[config.mk]
export PLATFORM = asap7
export DESIGN_NAME = thermo_code_decoder
export DESIGN_NICKNAME = d
export VERILOG_FILES = /design/src/rtl/thermo_code_decoder_pkg.sv /design/src/rtl/thermo_code_decoder_map.sv /design/src/rtl/thermo_code_decoder.sv
export SDC_FILE = /design/constraint.sdc
export NUM_CORES = 1
export LEC_CHECK = 0
export ABC_CLOCK_PERIOD_IN_PS = 1310
export BUFFER_PORTS_ARGS = -buffer_cell BUFx3_ASAP7_75t_R
export CAP_MARGIN = 20
export CORE_UTILIZATION = 45
export CORNER = TC
export CTS_BUF_LIST = BUFx2_ASAP7_75t_R
export CTS_CLUSTER_DIAMETER = 20
export CTS_CLUSTER_SIZE = 8
export DETAILED_ROUTE_END_ITERATION = 10
export GPL_TIMING_DRIVEN = 0
export PLACE_DENSITY = 0.63
export SYNTH_ARGS = -nofsm -noshare
export SYNTH_HDL_FRONTEND = slang
export SYNTH_SLANG_ARGS = --single-unit
export TNS_END_PERCENT = 50
[constraint.sdc]
# times in ps, capacitances in fF
create_clock -name clk -period 1310 [get_ports clk]
set_input_delay 65.5 -clock clk [delete_from_list [all_inputs] [get_ports clk]]
set_output_delay 65.5 -clock clk [all_outputs]
set_load 2 [all_outputs]
[src/rtl/thermo_code_decoder_pkg.sv]
// thermo_code_decoder_pkg: legal LED-bar codes, bin centres and FSM state encoding
package thermo_code_decoder_pkg;
  localparam logic [7:0] CODE_N4 = 8'b1000_0000;
  localparam logic [7:0] CODE_N3 = 8'b0100_0000;
  localparam logic [7:0] CODE_N2 = 8'b0010_0000;
  localparam logic [7:0] CODE_N1 = 8'b0001_0000;
  localparam logic [7:0] CODE_ZERO = 8'b0001_1000;
  localparam logic [7:0] CODE_P1 = 8'b0000_1000;
  localparam logic [7:0] CODE_P2 = 8'b0000_0100;
  localparam logic [7:0] CODE_P3 = 8'b0000_0010;
  localparam logic [7:0] CODE_P4 = 8'b0000_0001;
  localparam logic signed [15:0] LVL_N4 = -16'sd28672;
  localparam logic signed [15:0] LVL_N3 = -16'sd20480;
  localparam logic signed [15:0] LVL_N2 = -16'sd12288;
  localparam logic signed [15:0] LVL_N1 = -16'sd4096;
  localparam logic signed [15:0] LVL_ZERO = 16'sd0;
  localparam logic signed [15:0] LVL_P1 = 16'sd4096;
  localparam logic signed [15:0] LVL_P2 = 16'sd12288;
  localparam logic signed [15:0] LVL_P3 = 16'sd20480;
  localparam logic signed [15:0] LVL_P4 = 16'sd28672;
  localparam logic [7:0] LEGAL_CODES [9] = '{CODE_N4, CODE_N3, CODE_N2, CODE_N1, CODE_ZERO,
                                             CODE_P1, CODE_P2, CODE_P3, CODE_P4};
  localparam logic signed [15:0] LEVELS [9] = '{LVL_N4, LVL_N3, LVL_N2, LVL_N1, LVL_ZERO,
                                                LVL_P1, LVL_P2, LVL_P3, LVL_P4};
  localparam logic [1:0] ST_IDLE = 2'd0;
  localparam logic [1:0] ST_STEP = 2'd1;
  localparam logic [1:0] ST_PRESENT = 2'd2;
endpackage

[src/rtl/thermo_code_decoder_map.sv]
// thermo_code_map: combinational LED-bar code to bin-centre level lookup
module thermo_code_map
  import thermo_code_decoder_pkg::*;
(
  input  logic [7:0]         code,
  output logic signed [15:0] level,
  output logic               legal
);
  always_comb begin
    level = '0;
    legal = 1'b0;
    for (int i = 0; i < 9; i++) begin
      if (code == LEGAL_CODES[i]) begin
        level = LEVELS[i];
        legal = 1'b1;
      end
    end
  end
endmodule

[src/rtl/thermo_code_decoder.sv]
// thermo_code_decoder: debounced LED-bar code to slew-limited acceleration samples
module thermo_code_decoder
  import thermo_code_decoder_pkg::*;
#(
  parameter int STABLE_CYCLES = 4,
  parameter int STEP = 1024
) (
  input  logic               clk,
  input  logic               rst,
  input  logic [7:0]         code,
  input  logic               tick,
  input  logic               out_ready,
  output logic signed [15:0] accel,
  output logic               out_valid,
  output logic               code_err,
  output logic               overrun
);
  localparam logic [7:0] SC = 8'(STABLE_CYCLES);
  localparam logic signed [16:0] STEP17 = 17'(STEP);
  logic [7:0] code_q, prev_q, cnt_q, cnt_d;
  logic signed [15:0] target_q, target_d, accel_q, accel_d, level, sat;
  logic [1:0] state_q, state_d;
  logic valid_q, valid_d, err_q, err_d, ovr_q, ovr_d, legal, changed, accept;
  logic signed [16:0] diff, delta;
  logic signed [17:0] sum;

  thermo_code_map u_map (.code(code_q), .level(level), .legal(legal));

  // accept fires once, when STABLE_CYCLES identical registered codes have been seen
  always_comb begin
    changed = code_q != prev_q;
    cnt_d = changed ? 8'd0 : (cnt_q == SC ? cnt_q : cnt_q + 8'd1);
    accept = (SC == 8'd1) || (!changed && cnt_q == SC - 8'd2);
    target_d = accept && legal ? level : target_q;
    err_d = accept ? !legal : err_q;
    diff = {target_q[15], target_q} - {accel_q[15], accel_q};
    delta = diff > STEP17 ? STEP17 : (diff < -STEP17 ? -STEP17 : diff);
    sum = {delta[16], delta} + {{2{accel_q[15]}}, accel_q};
    sat = sum > 18'sd32767 ? 16'sh7fff : (sum < -18'sd32768 ? 16'sh8000 : sum[15:0]);
    state_d = state_q == ST_IDLE ? (tick ? ST_STEP : ST_IDLE)
            : state_q == ST_STEP ? ST_PRESENT
            : out_ready ? (tick ? ST_STEP : ST_IDLE) : ST_PRESENT;
    accel_d = state_q == ST_STEP ? sat : accel_q;
    valid_d = state_q == ST_STEP ? 1'b1 : (state_q != ST_IDLE && out_ready ? 1'b0 : valid_q);
    ovr_d = ovr_q | (tick & (state_q == ST_STEP | (state_q != ST_IDLE & !out_ready)));
  end

  always_ff @(posedge clk or posedge rst) begin
    if (rst) begin
      code_q <= CODE_ZERO;
      prev_q <= CODE_ZERO;
      cnt_q <= '0;
      target_q <= '0;
      accel_q <= '0;
      state_q <= ST_IDLE;
      valid_q <= 1'b0;
      err_q <= 1'b0;
      ovr_q <= 1'b0;
    end else begin
      code_q <= code;
      prev_q <= code_q;
      cnt_q <= cnt_d;
      target_q <= target_d;
      accel_q <= accel_d;
      state_q <= state_d;
      valid_q <= valid_d;
      err_q <= err_d;
      ovr_q <= ovr_d;
    end
  end

  assign accel = accel_q;
  assign out_valid = valid_q;
  assign code_err = err_q;
  assign overrun = ovr_q;
endmodule

==> results of run 1 <==
==> sequential cells by signal, indices dropped and copies added (netlist names) <==
name,count
prev_q,8
state_q,2
cnt_q,8
overrun,1
accel,16
code_q,8
code_err,1
target_q,4
out_valid,1
==> layout by cell type (no fill, tap or decap), drive strengths merged <==
master,instances
DFFASRHQN,49
OA211,4
NOR2,19
AND2,8
AOI22,1
AND5,8
AO32,1
MAJ,1
FA,2
BUF,59
XOR2,7
OA21,5
AOI211,1
INV,44
AO221,2
OR5,2
AO21,25
OR2,2
OAI21,3
OR3,3
AND3,24
OR4,1
OA31,1
NAND3,4
XNOR2,17
AND4,14
TIEHI,49
NAND2,12
AOI21,4
==> Yosys cell counts, drive strengths merged (4+ instances only) <==
cell type	instances	area [um^2]
INV	41	1.808
AND3	24	2.114
AOI21	4	0.4666
DFFASRHQN	49	18.57
AND5	8	1.108
NAND3	4	0.6415
BUF	15	1.181
XNOR2	17	2.770
OA211	4	0.4666
NAND2	12	1.108
AND4	14	1.443
AO21	25	2.202
NOR2	19	1.662
OA21	5	0.5103
AND2	8	0.6998
XOR2	7	1.123
==> area by class of cell <==
cell class	instances	area share, %
clock inverter	3	0.4783
buffer	15	2.422
tie	49	4.395
tap	68	4.066
timing repair buffer	39	7.235
multi-input combinational	171	38.83
clock buffer	5	0.7474
sequential	49	38.09
inverter	41	3.737
==> per-stage QoR <==
| step | instance area (um^2) | total power, mW | setup WS, ps | util (%) | hold slack [ps] |
|---|---|---|---|---|---|
| 6_report | 48.77 | 0.1534 | 737.2 | 56.22 | 6.619 |
| 5_1_grt | 48.77 | 0.1600 | 718.3 | 56.22 | 4.134 |
| 4_1_cts | 48.77 | 0.1535 | 739.6 | 56.22 | 4.586 |
| 3_5_place_dp | 47.59 | 0.1336 | 746.1 | 54.86 | 59.08 |
| 3_3_place_gp | 47.25 | 0.1328 | 745.5 | 54.47 | 58.78 |
| 2_1_floorplan | 42.65 | 0.1224 | 772.9 | - | 55.12 |
==> per-layer routing <==
metal | share of wire, % | wire (um) | up-vias | track usage (%)
M2 | 43 | 294 | 1506 | 15.60
M4 | 6.9 | 47 | 20 | 2.134
M7 | 0 | 0 | - | 0
M1 | - | - | 1056 | -
M6 | 0 | 0 | 0 | 0
M5 | 2.0 | 14 | 0 | 1.368
M3 | 48 | 327 | 95 | 12.95
==> final timing paths <==
| path | slack (ps) | to | cells after the start | startpoint |
|---|---|---|---|---|
| worst min register to register | 57 | code_err | 1 | code_err |
| worst max-delay path | 737 | accel[14] | 14 | accel[1] |
| max in group asynchronous | 1204 | prev_q[3] | 3 | rst |
| min in group asynchronous | 16 | accel[0] | 2 | rst |
| worst min-delay path | 7 | out_valid | 2 | out_ready |
| worst max register to register | 737 | accel[14] | 14 | accel[1] |
==> critical path: cells and delay by family, from the launching register on <==
| family | cells | cell delay (ps) |
|---|---|---|
| AOI/OAI and AO/OA | 4 | 107 |
| xor gates and xnor gates | 1 | 21 |
| DFF | 1 | 76 |
| and+or+nand+nor | 7 | 240 |
| adders and majority gates | 2 | 105 |
==> power breakdown <==
group          switching (mW)  internal [mW]
registers             0.00279         0.0335
logic                  0.0548         0.0423
clock network          0.0150        0.00491
==> logic make-up (layout without fill, tap and decap cells) <==
kind of cell,Yosys count,after routing
AO/OA/AOI/OAI,47,47
XOR/XNOR,24,24
adder cells (fa/ha/maj),3,3
buffers and inverters,56,103
flip-flops,49,49
other,1,49
AND/OR/NAND/NOR,97,97
==> impl_metrics.json, run 1 <==
{
  "cts_setup_buffers": 0,
  "clk_path_buf_depth": 2,
  "arrival_ps": 611,
  "drive_gt1_share_pct": 30.11,
  "syn_area_um2": 40.55,
  "ys.flop_type": "DFFASRHQNx1",
  "cts.clk_slew.worst_paths_ps": 48,
  "place.gp.congestion": 0.5611,
  "cpPeakStageDelay_ps": 76,
  "yosysSeqAreaShare_pct": 45.81,
  "totalWireLength_um": 684,
  "synthAdderAreaFrac_pct": 1.330,
  "status": "complete, no violations",
  "yosys.area_share.xor_xnor_pct": 9.601,
  "slowest_stage": "DFFASRHQNx1",
  "synth-compound-area-share_pct": 12.23,
  "max_slew_margin_pct": 69.56,
  "ir_worst_vdd_mv": 1.080,
  "tritoncts": "built",
  "io_buffers": 30,
  "crit_type": "flip-flop to flip-flop",
  "required_ps": 1349,
  "overflow": 0,
  "cp_cell_sequence": "AND4x1, AND5x1, AND3x1, AOI21x1, MAJx2, FAx1, NOR2x1, OA211x2, AND3x1, AND2x2, OA211x2, AND5x1, OA31x2, XNOR2x1",
  "fp-row-count": 34,
  "regArea_um2": 18.57,
  "final_nets": 385,
  "setup_viol": 0,
  "die_x_um": 11.49,
  "syn_to_final_growth_pct": 20.28,
  "p_leak_nw": 38.90,
  "grt_pass1_vias": 2603,
  "vias_per_cell": 6.084,
  "grt_max_degree": 30,
  "track_usage_pct": 6.542,
  "firstDrtPassIters": 3,
  "fmax_ghz": 1.746,
  "cp-start-kind": "flip-flop",
  "rsz0062_at_grt": "no",
  "fin_cells": 440,
  "fin_crit_ps": 572.8,
  "ctsRootBufferMaster": "BUFx2",
  "worst_hold_path_type": "input pin to flip-flop",
  "synthCells": 277,
  "ys_ff_latch": 49,
  "drv_slew": 0,
  "clock_sinks": 49,
  "dieArea_um2": 132.1,
  "first_iter_violations": 76,
  "synth_comb_area_leader": "simple AND/OR/NAND/NOR gates",
  "cts_buffers": 5,
  "insertion_delay_ps": 59,
  "finalSetupTns_ps": 0,
  "ant_nets": 0,
  "crit_fanout": 3,
  "synth-simple-area-share_pct": 23.55,
  "start_util_pct": 46.74,
  "post_cts_resized": 0,
  "avgSynthCellArea_um2": 0.1464,
  "p_per_area_mw_per_mm2": 3145,
  "grt_pass1_wl_um": 1165,
  "crit_path_end_kind": "flip-flop",
  "multi_input_area_um2": 18.94,
  "ys_warn_count": 1,
  "final.fill_count": 506,
  "cts_max_level": 2,
  "clock_skew_ps": 6.511,
  "wl_per_cell_um": 1.555,
  "synthArstFlopShare_pct": 100.0,
  "worstMarginPinSlew_ps": 97.41,
  "hold_buffers": 8,
  "vias": 2677,
  "diodes": 0,
  "dpl.hpwl_um": 505,
  "ios": 31,
  "die_y_um": 11.49,
  "dp.cells": 424,
  "maxCapViolations": 0,
  "post-route-drc-count": 0,
  "finalHoldViolCount": 0,
  "synth_cell_type_count": 39,
  "finalCritPeriodShare_pct": 43.73,
  "core-area_um2": 86.75
}
No activity file was read; power rests on OpenSTA's default activity.
==> run 2: changes to the inputs <==
ABC_CLOCK_PERIOD_IN_PS = 560   (was 1310)
clock period = 560 ps   (was 1310 ps; I/O delays follow)
==> impl_metrics.json, run 2 (synthesized netlist as in run 1, its figures left out) <==
{
  "status": "complete, no violations",
  "p_per_area_mw_per_mm2": 7648,
  "fin_cells": 480,
  "crit_type": "flip-flop to flip-flop",
  "place.gp.congestion": 0.5611,
  "ant_nets": 0,
  "firstDrtPassIters": 3,
  "finalHoldViolCount": 0,
  "finalSetupTns_ps": 0,
  "regArea_um2": 18.57,
  "die_x_um": 11.49,
  "fp-row-count": 34,
  "wl_per_cell_um": 1.488,
  "grt_max_degree": 30,
  "dieArea_um2": 132.1,
  "io_buffers": 30,
  "cts_buffers": 5,
  "final_cell_mix": "BUFx2, DFFASRHQNx1, TIEHIx1",
  "clock_sinks": 49,
  "worst_hold_path_type": "input pin to flip-flop",
  "vias_per_cell": 5.929,
  "vias": 2846,
  "overflow": 0,
  "ctsRootBufferMaster": "BUFx2",
  "clock_skew_ps": 6.246,
  "dr_wl_m4_um": 54,
  "insertion_delay_ps": 58,
  "drive_gt1_share_pct": 37.38,
  "totalWireLength_um": 714,
  "multi_input_area_um2": 19.29,
  "post-route-drc-count": 0,
  "worstMarginPinSlew_ps": 99.26,
  "dp.cells": 424,
  "clk_path_buf_depth": 2,
  "max_slew_margin_pct": 68.98,
  "final.fill_count": 499,
  "cts_max_level": 2,
  "setup_viol": 0,
  "crit_path_end_kind": "flip-flop",
  "syn_to_final_growth_pct": 29.09,
  "first_iter_violations": 86,
  "hold_ws_ps": 10.88,
  "core-area_um2": 86.75,
  "wl_m2_um": 304,
  "die_y_um": 11.49,
  "crit_fanout": 3,
  "maxCapViolations": 0,
  "p_leak_nw": 44.41,
  "track_usage_pct": 6.824,
  "fin_crit_ps": 545.7,
  "ir_worst_vdd_mv": 3.426,
  "start_util_pct": 46.74,
  "dpl.hpwl_um": 505,
  "cp-start-kind": "flip-flop",
  "diodes": 0,
  "drv_slew": 0,
  "cts.clk_slew.worst_paths_ps": 47,
  "finalCritPeriodShare_pct": 97.45,
  "grt_pass1_vias": 2777,
  "required_ps": 598,
  "final_nets": 425,
  "largest_reg_flops": 16,
  "tritoncts": "built",
  "ios": 31,
  "fmax_ghz": 1.832,
  "wl_m3_um": 340,
  "grt_pass1_wl_um": 1218,
  "arrival_ps": 584
}
==> run 2: timing repair <==
item                       CTS  global route
setup endpoints to repair    1             2
hold buffers                31             0
hold endpoints to repair    31             0
gates cloned                 0             0
setup buffers               10             8
gates resized for setup      1             2
pin swaps                    2            10
==> run 2: path summary, 6_finish.rpt <==
check | from | to | slack, ps | cells after the start
worst max-delay path | accel[1] | accel[14] | 14 | 15
worst min-delay path | code[1] | code_q[1] | 11 | 4
worst max register to register | accel[1] | accel[14] | 14 | 15
worst min register to register | code_err | code_err | 57 | 1
max in group asynchronous | rst | prev_q[3] | 452 | 5
min in group asynchronous | rst | code_q[1] | 14 | 4
==> run 2: worst max-delay path, stage by stage, from the launching register on <==
cell and delay [ps]:
DFFASRHQNx1 68, AND4x1 39, AND5x2 45, AND3x1 28
AOI21x1 12, MAJx2 34, FAx1 59, BUFx3 26
NOR2x1 10, OA211x2 34, BUFx3 19, AND3x2 30
OA21x2 27, AND5x2 41, OA31x2 29, XNOR2x1 21
==> run 2: power by group <==
part           total (mW)  switching (mW)  internal (mW)
Clock              0.0463          0.0348         0.0115
Combinational       0.269           0.140          0.129
Sequential         0.0850         0.00658         0.0784
Total               0.400           0.181          0.219
==> run 2: through the flow <==
| stage | utilization, % | worst slack, ps | total power, mW | cell area, um^2 |
|---|---|---|---|---|
| 6_report | 60.34 | 14.29 | 0.4003 | 52.34 |
| 5_1_grt | 60.34 | -1.329 | 0.4179 | 52.34 |
| 4_1_cts | 59.23 | 2.370 | 0.3707 | 51.38 |
| 3_5_place_dp | 54.86 | -3.892 | 0.3124 | 47.59 |
| 3_3_place_gp | 54.47 | -4.469 | 0.3106 | 47.25 |
| 2_1_floorplan | - | 22.91 | 0.2863 | 42.65 |
==> run 2: metal layers <==
layer	GRT usage [%]	share of wire, %	up-vias
M7	0	0	-
M6	0	0	0
M5	1.430	2.1	0
M4	2.194	7.6	18
M3	13.66	48	106
M2	16.13	43	1586
M1	-	-	1136
==> run 2: area by class of cell <==
| type | count | area share [%] |
|---|---|---|
| Buffer | 14 | 2.089 |
| Clock buffer | 5 | 0.6964 |
| Clock inverter | 3 | 0.4457 |
| Inverter | 41 | 3.482 |
| Multi-Input combinational cell | 171 | 36.85 |
| Sequential cell | 49 | 35.49 |
| Tap cell | 68 | 3.788 |
| Tie cell | 49 | 4.095 |
| Timing Repair Buffer | 80 | 13.06 |
==> run 3: changes to the inputs <==
--- a/config.mk
+++ b/config.mk
@@ -18,2 +18,3 @@
 export PLACE_DENSITY = 0.63
+export REMOVE_ABC_BUFFERS = 1
 export SYNTH_ARGS = -nofsm -noshare
==> constraint.sdc (replaced) <==
# times in ps, capacitances in fF
create_clock -name clk -period 560 [get_ports clk]
set_input_delay 56 -clock clk [delete_from_list [all_inputs] [get_ports clk]]
set_output_delay 56 -clock clk [all_outputs]
set_load 2 [all_outputs]
==> impl_metrics.json, run 3 (synthesized netlist as in run 1, its figures left out) <==
{
  "place_ws_ps": -112.2,
  "start_util_pct": 46.74,
  "fin_cells": 456,
  "insertion_delay_ps": 60,
  "overflow": 0,
  "vias": 2807,
  "dieArea_um2": 132.1,
  "firstDrtPassIters": 3,
  "finalHoldViolCount": 0,
  "grt_use_m3_pct": 12.70,
  "tritoncts": "built",
  "regToRegSetupSlack_ps": 15,
  "ant_nets": 0,
  "worstMarginPinSlew_ps": 118.9,
  "required_ps": 599,
  "totalWireLength_um": 700,
  "min_from": "code[7]",
  "final_common_cell": "BUFx3",
  "p_leak_nw": 42.90,
  "syn_to_final_growth_pct": 25.03,
  "crit_type": "flip-flop to flip-flop",
  "grt.busiest_layer": "M2",
  "io_buffers": 30,
  "cp-start-kind": "flip-flop",
  "vias_per_cell": 6.156,
  "drive_gt1_share_pct": 33.25,
  "reg2reg_to": "accel[14]",
  "hold_depth": 2,
  "crit_path_end_kind": "flip-flop",
  "cts_buffers": 5,
  "dpl.hpwl_um": 491.9,
  "clock_skew_ps": 7.876,
  "holdPathEnd": "code_q[7]",
  "core-area_um2": 86.75,
  "place.gp.congestion": 0.5402,
  "final_cell_mix": "BUFx3, DFFASRHQNx1, TIEHIx1",
  "wl_m2_um": 286,
  "worst_slack_ps": 14.58,
  "clock_sinks": 49,
  "reg2reg_from": "accel[1]",
  "drv_slew": 0,
  "dr_wl_m4_um": 54,
  "hold_ws_ps": 3.829,
  "first_iter_violations": 67,
  "ctsRootBufferMaster": "BUFx2",
  "grt_pass1_wl_um": 1160,
  "arrival_ps": 585,
  "wl_m3_um": 337,
  "dpl_cell_area_um2": 46.41,
  "final_cell_area_um2": 50.69,
  "setup_viol": 0,
  "worst_hold_path_type": "input pin to flip-flop",
  "grt_max_degree": 26,
  "fmax_ghz": 1.833,
  "m2_usage_pct": 15.29,
  "ir_worst_vdd_mv": 2.503,
  "final_nets": 401,
  "p_per_area_mw_per_mm2": 7690,
  "cts_max_level": 2,
  "maxCapViolations": 0,
  "largest_reg_flops": 16,
  "track_usage_pct": 6.567,
  "grt_pass1_vias": 2578,
  "m4_usage_pct": 2.405,
  "fin_crit_ps": 545.4,
  "cts.clk_slew.worst_paths_ps": 48,
  "finalSetupTns_ps": 0,
  "die_y_um": 11.49,
  "dp.cells": 409,
  "reg2reg_depth": 15,
  "finalCritPeriodShare_pct": 97.40,
  "ios": 31,
  "crit_fanout": 3,
  "fp-row-count": 34,
  "clk_path_buf_depth": 2,
  "wl_per_cell_um": 1.535,
  "diodes": 0,
  "post-route-drc-count": 0,
  "die_x_um": 11.49,
  "status": "complete, no violations",
  "max_slew_margin_pct": 62.83
}
[run 3: report_power, final]
group	total [mW]	internal (mW)	switching (mW)
clock network	0.0474	0.0119	0.0356
registers	0.0877	0.0784	0.00925
logic	0.255	0.122	0.133
total	0.390	0.212	0.178
[run 3: layout make-up]
type | instances | area [um^2]
fill | 469 | 36.06
clock inverter | 3 | 0.4520
tie | 49 | 2.143
inverter | 41 | 1.823
timing repair buffer | 70 | 6.240
sequential | 49 | 18.57
clock buffer | 5 | 0.3645
multi-input combinational | 171 | 19.11
tap | 68 | 1.983
[run 3: through the flow]
step | utilization [%] | total power, mW
global route | 58.44 | 0.4046
finish | 58.44 | 0.3898
CTS | 56.87 | 0.3772
detailed placement | 53.50 | 0.3059
global placement | 53.11 | 0.3025
floorplan | - | 0.2782
[run 3: layer usage]
metal	part of all wire, %	up-vias
M5	3.0	0
M7	0	-
M4	7.7	23
M1	-	1087
M2	41	1567
M3	48	130
M6	0	0
[run 3: how the worst max path moves through the flow]
stage | from | end | slack, ps | cells after the start
CTS | accel[3] | accel[14] | 3 | 15
global placement | accel[11] | accel[14] | -112 | 14
global route | accel[3] | accel[14] | -2 | 15
floorplan | accel[11] | accel[14] | -62 | 14
finish | accel[1] | accel[14] | 15 | 15
detailed placement | accel[11] | accel[14] | -112 | 14
[run 3: repair_timing]
item | in CTS | in global routing
gates resized for setup | 0 | 1
setup buffers | 16 | 7
endpoints found under the setup margin | 16 | 1
hold endpoints to repair | 9 | 7
gates cloned | 0 | 0
pin swaps | 1 | 4
hold buffers | 9 | 7
[run 3: worst max-delay path: stages, from the launching register on]
cell	delay, ps
DFFASRHQNx1	69
AND4x1	39
AND5x2	44
AND3x1	29
AOI21x1	12
MAJx2	31
FAx1	48
BUFx3	25
NOR2x1	10
OA211x2	33
AND3x1	29
AND2x2	26
OA211x2	32
AND5x1	44
OA31x2	30
XNOR2x1	22
